<file path="src/rtl/mem_arb_pkg.sv">
// Shared types and constants for the fetch/data memory port arbiter.
package mem_arb_pkg;

    typedef enum logic [1:0] {
        IDLE  = 2'd0,
        ISSUE = 2'd1,
        WAIT  = 2'd2,
        RESP  = 2'd3
    } arb_state_t;

    typedef enum logic {
        SRC_IF = 1'b0,
        SRC_D  = 1'b1
    } arb_src_t;

    localparam logic [2:0]  FUNCT3_WORD = 3'b010;
    localparam int unsigned CNT_W       = 3;

endpackage

</file>
<file path="src/rtl/mem_port_arbiter_rr_arb2.sv">
// Two-way round-robin pick with a last-winner flop that updates on every grant.
module rr_arb2
    import mem_arb_pkg::*;
(
    input  logic clk,
    input  logic rst_n,
    input  logic en,
    input  logic req_if,
    input  logic req_d,
    output logic gnt_if_c,
    output logic gnt_d_c
);

    arb_src_t last_winner;

    // On a tie the requester that did not win last time gets the port.
    always_comb begin
        gnt_if_c = 1'b0;
        gnt_d_c  = 1'b0;
        if (en) begin
            if (req_if && req_d) begin
                gnt_if_c = (last_winner == SRC_D);
                gnt_d_c  = (last_winner == SRC_IF);
            end else begin
                gnt_if_c = req_if;
                gnt_d_c  = req_d;
            end
        end
    end

    always_ff @(posedge clk or negedge rst_n) begin
        if (!rst_n) begin
            last_winner <= SRC_D;
        end else if (gnt_if_c) begin
            last_winner <= SRC_IF;
        end else if (gnt_d_c) begin
            last_winner <= SRC_D;
        end
    end

endmodule

</file>
<file path="src/rtl/mem_port_arbiter.sv">
// Serializes instruction fetches and data loads/stores onto one fixed-latency memory port.
module mem_port_arbiter
    import mem_arb_pkg::*;
#(
    parameter int unsigned ADDR_W   = 32,
    parameter int unsigned DATA_W   = 32,
    parameter int unsigned READ_LAT = 1
) (
    input  logic              clk,
    input  logic              rst_n,
    input  logic              if_req,
    input  logic [ADDR_W-1:0] if_addr,
    output logic              if_gnt,
    output logic              if_rvalid,
    output logic [DATA_W-1:0] if_rdata,
    input  logic              d_req,
    input  logic              d_we,
    input  logic [ADDR_W-1:0] d_addr,
    input  logic [DATA_W-1:0] d_wdata,
    input  logic [2:0]        d_funct3,
    output logic              d_gnt,
    output logic              d_rvalid,
    output logic [DATA_W-1:0] d_rdata,
    output logic [ADDR_W-1:0] mem_addr,
    output logic              mem_re,
    output logic              mem_we,
    output logic [DATA_W-1:0] mem_wdata,
    output logic [2:0]        mem_funct3,
    input  logic [DATA_W-1:0] mem_rdata,
    output logic              busy
);

    arb_state_t       state;
    arb_state_t       state_nxt;
    arb_src_t         lat_src;
    logic             lat_we;
    logic [CNT_W-1:0] cnt;
    logic             arb_en_c;
    logic             gnt_if_c;
    logic             gnt_d_c;
    logic             any_gnt_c;
    logic             win_we_c;

    // Grants are only possible in IDLE and are suppressed while reset is held.
    assign arb_en_c  = (state == IDLE) && rst_n;
    assign any_gnt_c = gnt_if_c | gnt_d_c;
    assign win_we_c  = gnt_d_c & d_we;
    assign if_gnt    = gnt_if_c;
    assign d_gnt     = gnt_d_c;

    rr_arb2 u_rr_arb2 (
        .clk      (clk),
        .rst_n    (rst_n),
        .en       (arb_en_c),
        .req_if   (if_req),
        .req_d    (d_req),
        .gnt_if_c (gnt_if_c),
        .gnt_d_c  (gnt_d_c)
    );

    always_ff @(posedge clk or negedge rst_n) begin
        if (!rst_n) begin
            state <= IDLE;
        end else begin
            state <= state_nxt;
        end
    end

    always_comb begin
        state_nxt = state;
        case (state)
            IDLE:    if (any_gnt_c) state_nxt = ISSUE;
            ISSUE:   state_nxt = lat_we ? RESP : WAIT;
            WAIT:    if (cnt == CNT_W'(1)) state_nxt = RESP;
            RESP:    state_nxt = IDLE;
            default: state_nxt = IDLE;
        endcase
    end

    // Strobes and completion pulses are decoded from the next state so they line up with it.
    always_ff @(posedge clk or negedge rst_n) begin
        if (!rst_n) begin
            busy       <= 1'b0;
            mem_re     <= 1'b0;
            mem_we     <= 1'b0;
            if_rvalid  <= 1'b0;
            d_rvalid   <= 1'b0;
            lat_src    <= SRC_D;
            lat_we     <= 1'b0;
            mem_addr   <= '0;
            mem_wdata  <= '0;
            mem_funct3 <= FUNCT3_WORD;
            cnt        <= '0;
            if_rdata   <= '0;
            d_rdata    <= '0;
        end else begin
            busy      <= (state_nxt != IDLE);
            mem_re    <= any_gnt_c & ~win_we_c;
            mem_we    <= win_we_c;
            if_rvalid <= (state_nxt == RESP) && (lat_src == SRC_IF);
            d_rvalid  <= (state_nxt == RESP) && (lat_src == SRC_D);

            if (any_gnt_c) begin
                lat_src    <= gnt_d_c ? SRC_D : SRC_IF;
                lat_we     <= win_we_c;
                mem_addr   <= gnt_d_c ? d_addr : if_addr;
                mem_funct3 <= gnt_d_c ? d_funct3 : FUNCT3_WORD;
                if (gnt_d_c) begin
                    mem_wdata <= d_wdata;
                end
            end

            if (state == ISSUE) begin
                cnt <= CNT_W'(READ_LAT);
            end else if (state == WAIT) begin
                cnt <= cnt - CNT_W'(1);
            end

            if ((state == WAIT) && (cnt == CNT_W'(1))) begin
                if (lat_src == SRC_IF) begin
                    if_rdata <= mem_rdata;
                end else begin
                    d_rdata <= mem_rdata;
                end
            end
        end
    end

endmodule

</file>
<file path="config.mk">
export PLATFORM = ihp-sg13g2
export DESIGN_NAME = mem_port_arbiter
export DESIGN_NICKNAME = d
export VERILOG_FILES = /design/src/rtl/mem_arb_pkg.sv /design/src/rtl/mem_port_arbiter_rr_arb2.sv /design/src/rtl/mem_port_arbiter.sv
export SDC_FILE = /design/constraint.sdc
export NUM_CORES = 1
export LEC_CHECK = 0
export BUFFER_PORTS_ARGS = -buffer_cell sg13g2_buf_2
export CAP_MARGIN = 20
export CORE_MARGIN = 20
export CORE_UTILIZATION = 53
export DETAILED_ROUTE_END_ITERATION = 8
export GPL_ROUTABILITY_DRIVEN = 0
export GPL_TIMING_DRIVEN = 0
export PLACE_DENSITY = 0.88
export REMOVE_ABC_BUFFERS = 1
export SETUP_SLACK_MARGIN = 0.5
export SKIP_LAST_GASP = 1
export SLEW_MARGIN = 10
export SYNTH_ARGS = -nofsm -noshare
export SYNTH_HDL_FRONTEND = slang
export SYNTH_SLANG_ARGS = --single-unit
</file>
<file path="constraint.sdc">
create_clock -name clk -period 1.7 [get_ports clk]
set_clock_uncertainty 0.05 [all_clocks]
set_input_delay 0.34 -clock clk [delete_from_list [all_inputs] [get_ports clk]]
set_output_delay 0.34 -clock clk [all_outputs]
set_load 0.05 [all_outputs]
</file>
# Word-level counts from Yosys, hierarchy flattened
# Index checks and enable logic that the tools add are counted.
[word_totals] ff_bits=144 in_bits=136 out_inout_bits=138
[op_classes] n_addsub=1 eq_ne=5 mux=15 bitwise_logic=6 n_reduce_logical=12
[ops] op="$mux 32" n=1
[ops] op="$mux 3" n=3
[ops] op="$mux 1" n=8
[ops] op="$pmux 2 s4" n=1
[ops] op="$eq 2x2->1 const B" n=3
[ops] op="$reduce_and 2->1" n=3
[ops] op="$reduce_bool 2->1" n=3
[ops] op="$logic_and 1x1->1" n=5
[ops] op="$mux 2" n=2
[ops] op="$eq 3x1->1 const B" n=1
[ops] op="$not 1->1" n=3
[ops] op="$sub 3x1->3 const B" n=1
[ops] op="$and 1x1->1" n=2
[ops] op="$eq 2x1->1 const B" n=1
[ops] op="$logic_not 2->1" n=1
[ops] op="$or 1x1->1" n=1

# Depth between registers and ports, before layout
# Gate-level depths: netlist of the first run.
[depth] word_depth=8 mapped_depth=8

# Modules after synthesis
# Synthesis of the first run repeated with hierarchy kept, for this count alone.
[hier_totals] hier_cells=449 area_unflattened_um2=10743.0
[modules_own_cells] mod="mem_port_arbiter" instances=1 cells_each=441 area_each_um2=10630.5 seq_area_each_um2=7005.4
[modules_own_cells] mod="rr_arb2" instances=1 cells_each=8 area_each_um2=112.5 seq_area_each_um2=49.0

# Worst setup path before layout of the first run
# Ideal clock, no wire load.
[synth_path] kind="input to output" from="input if_req" to="output d_gnt" arrival_ns=0.805 setup_slack_ns=0.505 cell_stages=5 path_buffers=3 cell_sequence="nand2b_1 > and4_1 > buf_2 > buf_8 > buf_8"
[synth_via] elab_chain_len=3
[synth_rtl] item="from (decl)" line="mem_port_arbiter.sv:11" source="input logic if_req,"
[synth_rtl] item="$logic_and 1x1->1" line="mem_port_arbiter_rr_arb2.sv:21" source="if (req_if && req_d) begin"
[synth_rtl] item="$mux 1" line="mem_port_arbiter_rr_arb2.sv:21"
[synth_rtl] item="$mux 1" line="mem_port_arbiter_rr_arb2.sv:20" source="if (en) begin"
[synth_rtl] item="to (decl)" line="mem_port_arbiter.sv:21" source="output logic d_gnt,"
# Every way passes these cells.

# Worst setup path after layout of the first run
[layout_path] from="register state[1]" to="register lat_src"
[layout_via] elab_chain_len=4
[layout_rtl] item="from (decl)" line="mem_port_arbiter.sv:33" source="arb_state_t state;"
[layout_rtl] item="from (signal assigned)" line="mem_port_arbiter.sv:65" source="state <= state_nxt;"
[layout_rtl] item="$logic_not 2->1 (*)" line="mem_port_arbiter.sv:45" source="assign arb_en_c = (state == IDLE) && rst_n;"
[layout_rtl] item="$logic_and 1x1->1 (*)" line="mem_port_arbiter.sv:45"
[layout_rtl] item="$mux 1" line="mem_port_arbiter_rr_arb2.sv:20"
[layout_rtl] item="$mux 1 / $or 1x1->1 (equally long branches)" line="mem_port_arbiter.sv:104, mem_port_arbiter.sv:46"
[layout_rtl] item="to (signal assigned)" line="mem_port_arbiter.sv:104" source="lat_src <= gnt_d_c ? SRC_D : SRC_IF;"
[layout_rtl] item="to (decl)" line="mem_port_arbiter.sv:35" source="arb_src_t lat_src;"
# Every way passes the cells marked *; elsewhere a longest branch is shown, timed or not.
# A chain may end at the register's enable or synchronous reset.

==> results.cfg, run 1 <==
[hold_path]
hold_class = input pin to flip-flop
hold_start = if_addr[8]

[sta]
fin_crit_sh_pct = 96.5
drv_fanout = 1
setup_violations = 0
fin_ws_ns = 0.0589
relSlewSlack_pct = 88.3
final-hold-violation-count = 0
rsz0062_at_grt = true
tightestPinTransition_ns = 0.294
max_freq_mhz = 609
fin_crit_ns = 1.64
slew_viol_final = 0

[power]
irDropWorstVdd_v = 0.0147
power_mw = 19.3
p_leak_nw = 379
power_density_nw_per_um2 = 1090

[synthesis]
ys_seq_elements = 144
ys_seq_area_share_pct = 65.0
synth_comb_area_leader = multiplexers
synthSimpleGateAreaFrac_pct = 5.25
synthXorXnorAreaFrac_pct = 0
synth_cell_types = 25
syn_avg_cell_area_sq_um = 24.2
synthCells = 448
synth_area_sq_um = 10900
synth_compound_area_share_pct = 7.02
ys_warn_count = 1
synth_top_flop_cell = dfrbpq_1
synthMuxAreaShare_pct = 16.1

[final_layout]
n_antenna_cell = 0
regArea_sq_um = 7060
multi_input_comb_area_sq_um = 3250
fill_cells = 464
layout_commonest_cell = buf_2
layout_common_cells = 281 x buf_2, 141 x dfrbpq_1, 94 x mux2_1
nNetsFinal = 1026
areaGrowthSynthToFinish_pct = 64.0
drive_gt1_share_pct = 48.6

[worst_setup_path]
cp_data_required_time_ns = 1.89
cpMostUsedCell = buf_1
crit_slowest_cell = dfrbpq_2
critPathTopFamily = buffers and inverters
crit_fanout = 3
path_cells = nor2_2 > buf_2 > and2_1 > nand3_1 > buf_1 > buf_1 > buf_1 > buf_1 > buf_1 > buf_1 > buf_1 > buf_1 > buf_1 > buf_2 > buf_8 > a21oi_2
worstSetupStartpoint = state[1]
critPathLaunchType = flip-flop
cp.buffers_inverters = 12
cp.arrival_ns = 1.83
r2r-start = state[1]
worst_setup_path_end_kind = flip-flop
crit_type = flip-flop to flip-flop
crit_path_max_incr_delay_ns = 0.19

[routing]
wirelength_um = 41100
metal2Wirelength_um = 19200
ant_nets = 0
vias = 6061
drt_pre_antenna_iters = 5
wire_per_inst_um = 45.4
drtIter0Drc = 548
wl_metal3_um = 17600
vias_per_cell = 6.70
wl_metal4_um = 4210
drc = 0

[clock_network]
cts_tree = built
root_buffer = buf_8
insertion_delay_ns = 0.37
htree_levels = 5
cts.sink_count = 144
numCtsBuffers = 49
cts.clk_slew.worst_paths_ns = 0.03
cts_max_path_buffers = 3

[global_routing]
grt_max_degree = 17
gr-usage-all-layers_pct = 14.0
grt_pass1_vias = 5814
grt_pass1_wl_um = 51100
antenna_found_initial = 0
grt_remaining_overflow = 0

[die]
die_y_um = 183
initial_core_util_pct = 54.4
die_area_sq_um = 33500
ioPinCount = 274
rows = 37
tapCellCount = 0
core-area_sq_um = 19900
die_x_um = 183

[run_status]
status = finished, violations left
violations = max-fanout violations

[flow_run]
maxCapViolations = 0

[placed_design]
io_buffers = 273
dp_hpwl_um = 22100
preCtsSetupSlack_ns = -1.03
==> power by group <==
group          internal [mW]  switching [mW]
registers               6.83           0.750
logic                   3.01            4.57
clock network           2.82            1.37
==> stage by stage <==
stage	utilization [%]	instance area, sq um	hold WS (ns)	setup TNS (ns)	instances
4_1_cts	83.7	16700	0.0861	0	874
3_3_place_gp	64.4	12800	0.220	-290.56	692
5_1_grt	89.3	17800	0.0783	-0.00511	904
3_5_place_dp	66.8	13300	0.232	-55.41	759
6_report	89.3	17800	0.0966	0	904
2_1_floorplan	-	10400	0.207	-37.05	419
==> layout make-up <==
class	instances	share of cell area (%)
clock buffers	49	8.45
clock inverters	16	0.489
inverters	41	1.26
multi-input cells	234	18.2
flip-flops and latches	144	39.7
repair buffers	420	31.9
==> layer usage <==
metal	vias up	GRT usage, %	share of wire [%]
Metal5	-	0	0.10
Metal4	16	1.13	10
Metal3	475	21.9	43
Metal2	3000	34.6	47
Metal1	2570	-	-
==> worst paths after layout <==
path,slack (ns),depth (start not counted),to
min,0.1,3,mem_addr[8]
min in group asynchronous,0.47,4,if_rdata[25]
max reg2reg,0.06,16,lat_src
min reg2reg,0.23,1,d_rvalid
max in group asynchronous,0.50,6,mem_addr[18]
max,0.06,16,lat_src
==> sequential cells by signal, indices dropped and copies added, names as in the netlist, 2 cells and up <==
register and cells:
cnt 3, d_rdata 32, if_rdata 32, mem_addr 32, mem_funct3 3, mem_wdata 32
state 2
==> cells in the mapped netlist, types with 3 or more instances <==
| master | n | share of area [%] |
|---|---|---|
| nand3_1 | 3 | 0.25 |
| buf_2 | 4 | 0.33 |
| a22oi_1 | 36 | 3.6 |
| buf_8 | 14 | 3.0 |
| nor2_1 | 6 | 0.40 |
| mux2_1 | 94 | 16 |
| and2_1 | 5 | 0.42 |
| dfrbpq_1 | 144 | 65 |
| a21oi_1 | 36 | 3.0 |
| nand2b_1 | 34 | 2.8 |
| o21ai_1 | 5 | 0.42 |
| buf_1 | 8 | 0.53 |
| inv_1 | 41 | 2.1 |
| or2_1 | 3 | 0.25 |
==> what timing repair did <==
action,in CTS,in global routing
pin swaps,10,32
setup buffers,50,30
hold buffers,0,0
setup endpoints to repair,152,126
gates cloned,0,0
gates resized for setup,168,85
hold endpoints to repair,0,0
==> worst register-to-register path: cells and delay by family, from the launching register on <==
family | cells | stage delay, ns
DFF | 1 | 0.19
AOI/OAI and AO/OA | 1 | 0.06
buffers and inverters | 12 | 0.91
and+or+nand+nor | 3 | 0.31
==> cell families (layout without fill, tap and decap cells) <==
logic type             after synthesis  count (layout)
AND/OR/NAND/NOR                     61              61
AO/OA/AOI/OAI                       77              77
buffers and inverters               70             526
flip-flops                         144             144
multiplexers                        96              96
(Power assumes the default switching activity.)
==> inputs of run 2 (changes only) <==
- PLACE_DENSITY: 0.88 -> 0.95
==> run 2 against run 1 <==
Compared with the run above:
- sequential cell count did not move
- worst setup slack lost 0.026 ns
- die area stayed put
- largest power group unchanged
- the run still ends with max-fanout violations unresolved
==> results.cfg, run 2 (synthesized netlist as in run 1, its figures left out) <==
[routing]
drtIter0Drc = 559
drc = 0
vias = 5740
wire_per_inst_um = 39.0
ant_nets = 0
vias_per_cell = 6.36
drt_pre_antenna_iters = 5
wirelength_um = 35200

[sta]
fin_ws_ns = 0.0333
drv_fanout = 1
tightestPinTransition_ns = 0.290
setup_violations = 0
max_freq_mhz = 600
rsz0062_at_grt = true
slew_viol_final = 0
fin_crit_ns = 1.67
relSlewSlack_pct = 88.4
worst_hold_slack_ns = 0.101
fin_crit_sh_pct = 98.0
final-hold-violation-count = 0
finalSetupTns_ns = 0

[global_routing]
grt_remaining_overflow = 0
gr-usage-all-layers_pct = 12.5
grt_pass1_vias = 5449
antenna_found_initial = 0
grt_pass1_wl_um = 45800
grt_max_degree = 17

[placed_design]
io_buffers = 273
detailed_place.area_sq_um = 13300
dp_hpwl_um = 22400
placedCellCount = 757
preCtsSetupSlack_ns = -0.553

[hold_path]
hold_class = input pin to flip-flop

[flow_run]
maxCapViolations = 0

[die]
rows = 37
die_x_um = 183
tapCellCount = 0
die_area_sq_um = 33500
die_y_um = 183
ioPinCount = 274
core-area_sq_um = 19900
initial_core_util_pct = 54.4

[run_status]
status = finished, violations left
violations = max-fanout violations

[power]
p_leak_nw = 414
irDropWorstVdd_v = 0.0168
power_mw = 18.7
power_density_nw_per_um2 = 1100

[final_layout]
layout_commonest_cell = buf_2
drive_gt1_share_pct = 48.2
layout_common_cells = 292 x buf_2, 141 x dfrbpq_1, 94 x mux2_1
final_cells = 902
nNetsFinal = 1024
n_antenna_cell = 0
stdcell_area_sq_um = 17000
areaGrowthSynthToFinish_pct = 56.4
final_core_util_pct = 85.1

[clock_network]
numCtsBuffers = 49
htree_levels = 5
insertion_delay_ns = 0.37
cts.clk_slew.worst_paths_ns = 0.02
cts_max_path_buffers = 3
root_buffer = buf_8
cts.hold.buffers_added = 0
cts.sink_count = 144
cts_tree = built

[worst_setup_path]
reg2reg_to = cnt[2]
cp_data_required_time_ns = 1.87
r2r-start = state[1]
worst_setup_path_end_kind = flip-flop
cp.arrival_ns = 1.84
critPathLaunchType = flip-flop
r2r_setup_slack_ns = 0.03
worst-r2r-cell-count = 18
cp-endpoint = cnt[2]
worstSetupStartpoint = state[1]
crit_type = flip-flop to flip-flop
crit_fanout = 2
run 2: cell count changes in the layout (fill, tap and decap cells not counted), sizes merged:
cell / previous run / this run
buf: 469 / 467
run 2: how the worst min path moves through the flow:
stage	start	end	slack, ns	depth (start not counted)
floorplan	lat_src	d_rvalid	0.21	1
global placement	lat_src	d_rvalid	0.22	1
detailed placement	mem_addr[0]	mem_addr[0]	0.24	2
CTS	if_addr[0]	mem_addr[0]	0.09	3
global route	if_addr[9]	mem_addr[9]	0.09	3
finish	if_addr[18]	mem_addr[18]	0.10	3
run 2: power by group:
part           switching [mW]  internal (mW)  total, mW
sequential              0.689           6.83       7.52
clock                    1.29           2.82       4.10
combinational            4.36           2.77       7.13
run 2: critical path, stage by stage, from the launching register on:
cell	delay (ns)
dfrbpq_2	0.18
buf_2	0.08
buf_2	0.07
nand2b_2	0.05
buf_1	0.07
buf_1	0.06
buf_1	0.06
buf_1	0.07
buf_1	0.08
buf_1	0.07
buf_1	0.06
buf_1	0.07
buf_1	0.08
buf_1	0.08
buf_2	0.08
buf_2	0.08
nor2_2	0.05
a22oi_1	0.06
o21ai_1	0.13
run 2: per-layer routing:
metal | GRT usage, % | vias to the layer above | wire length, um
Metal1 | - | 2569 | -
Metal2 | 31.7 | 2855 | 17800
Metal3 | 19.3 | 314 | 15200
Metal4 | 0.511 | 2 | 2170
Metal5 | 0 | - | 2
run 2: final cells by class:
type / instances / area, sq um
Clock buffer: 49 / 1500
Timing Repair Buffer: 418 / 4890
Inverter: 41 / 225
Clock inverter: 16 / 87.1
Sequential cell: 144 / 7060
Multi-Input combinational cell: 234 / 3220
Fill cell: 493 / 2960
run 2: repair_timing:
item,in CTS,in global routing
setup endpoints to repair,136,138
hold endpoints to repair,0,0
setup buffers,55,25
gates resized for setup,98,107
pin swaps,6,23
==> inputs of run 3 (changes only) <==
- CORE_UTILIZATION: 53 -> 38
- PLACE_DENSITY: 0.95 -> 0.74
==> run 3 against run 2 <==
Compared with the run above:
- the flow still finishes with violations (max-fanout violations)
- register-to-register slack improved by 0.05 ns
- non-clock buffer count fell by 14
- largest cell class unchanged
- total power fell by 0.36%
- largest power group unchanged
==> results.cfg, run 3 (synthesized netlist as in run 1, its figures left out) <==
[global_routing]
grt_max_degree = 17
antenna_found_initial = 0
grt_remaining_overflow = 0
grt_pass1_vias = 5290
grt_pass1_wl_um = 41000
gr-usage-all-layers_pct = 8.44

[routing]
drtIter0Drc = 238
drt_pre_antenna_iters = 4
drc = 0
vias = 5036
ant_nets = 0
wirelength_um = 31000
vias_per_cell = 5.67
wire_per_inst_um = 34.9

[die]
tapCellCount = 0
rows = 44
die_area_sq_um = 43700
die_x_um = 209
ioPinCount = 274
core-area_sq_um = 28000
initial_core_util_pct = 38.7
die_y_um = 209

[sta]
fin_crit_ns = 1.63
rsz0062_at_grt = true
drv_fanout = 1
finalSetupTns_ns = 0
slew_viol_final = 0
worst_hold_slack_ns = 0.0916
setup_violations = 0
relSlewSlack_pct = 89.1
max_freq_mhz = 612
tightestPinTransition_ns = 0.275
final-hold-violation-count = 0
fin_crit_sh_pct = 96.2

[hold_path]
hold_class = input pin to flip-flop
holdPathEnd = mem_addr[22]
hold_start = if_addr[22]
hold_depth = 3

[final_layout]
regArea_sq_um = 7060
multi_input_comb_area_sq_um = 3200
drive_gt1_share_pct = 47.9
layout_commonest_cell = buf_2
nNetsFinal = 1010
n_antenna_cell = 0
final_core_util_pct = 61.9
layout_common_cells = 267 x buf_2, 141 x dfrbpq_1, 94 x mux2_1
fill_cells = 1272
areaGrowthSynthToFinish_pct = 59.7
stdcell_area_sq_um = 17300

[clock_network]
numCtsBuffers = 49
cts_max_path_buffers = 3
cts.clk_slew.worst_paths_ns = 0.03
htree_levels = 5
root_buffer = buf_8
insertion_delay_ns = 0.36
cts.sink_count = 144
cts_tree = built

[worst_setup_path]
r2r_setup_slack_ns = 0.08
crit_type = flip-flop to output port
cp_data_required_time_ns = 1.31
crit_fanout = 2
cp.arrival_ns = 1.24
reg2reg_to = lat_src
worst_setup_path_end_kind = output port
critPathLaunchType = flip-flop
r2r-start = state[1]
worst-r2r-cell-count = 18

[power]
irDropWorstVdd_v = 0.00779
p_leak_nw = 870
power_density_nw_per_um2 = 1080

[run_status]
status = finished, violations left
violations = max-fanout violations

[placed_design]
dp_hpwl_um = 21700
io_buffers = 273
detailed_place.area_sq_um = 13300

[flow_run]
maxCapViolations = 0
run 3: changes by cell type in the layout (fill, tap and decap cells not counted), sizes merged:
cell  before  now
buf      467  453
run 3: worst max-delay path by stage:
stage          startpoint      endpoint  slack (ns)  cells after the start
4_1_cts          state[0]         d_gnt        0.05                      7
5_1_grt          state[0]       lat_src       -0.05                     18
3_3_place_gp        rst_n  mem_addr[15]       -3.68                      4
2_1_floorplan      if_req   mem_addr[0]       -0.53                      4
6_report         state[1]         d_gnt        0.07                      8
3_5_place_dp        rst_n         d_gnt       -1.19                     10
run 3: layout make-up:
type	instances	share of cell area (%)
repair buffers	404	30.4
clock buffers	49	8.68
multi-input cells	234	18.4
flip-flops and latches	144	40.7
clock inverters	16	0.502
inverters	41	1.30
run 3: timing repair:
action                     4_1_cts  5_1_grt
hold buffers                     0        0
setup buffers                   34       35
setup endpoints to repair      138      151
gates resized for setup        124      121
gates cloned                     0        0
pin swaps                        6       28
run 3: report_power, final:
| part | switching, mW | internal [mW] |
|---|---|---|
| Clock | 1.24 | 2.82 |
| Combinational | 4.20 | 2.99 |
| Sequential | 0.601 | 6.83 |
run 3: layer usage:
layer | GRT usage, % | routed length [um]
Metal5 | 0 | 0
Metal4 | 0.0705 | 462
Metal3 | 15.1 | 14300
Metal2 | 19.0 | 16200
run 3: metrics by stage:
stage | setup WS, ns | instances | total power [mW]
3_3_place_gp | -3.68 | 692 | 13.3
6_report | 0.0653 | 888 | 18.7
5_1_grt | -0.0531 | 888 | 19.3
2_1_floorplan | -0.529 | 419 | 11.4
4_1_cts | 0.0492 | 853 | 17.8
3_5_place_dp | -1.19 | 754 | 13.2
run 3: critical path, stage by stage, from the launching register on:
cell and delay, ns:
dfrbpq_2 0.19, nor2_2 0.06, buf_1 0.08, and4_2 0.19
buf_8 0.09, buf_16 0.07, buf_16 0.06, buf_16 0.06
buf_16 0.07
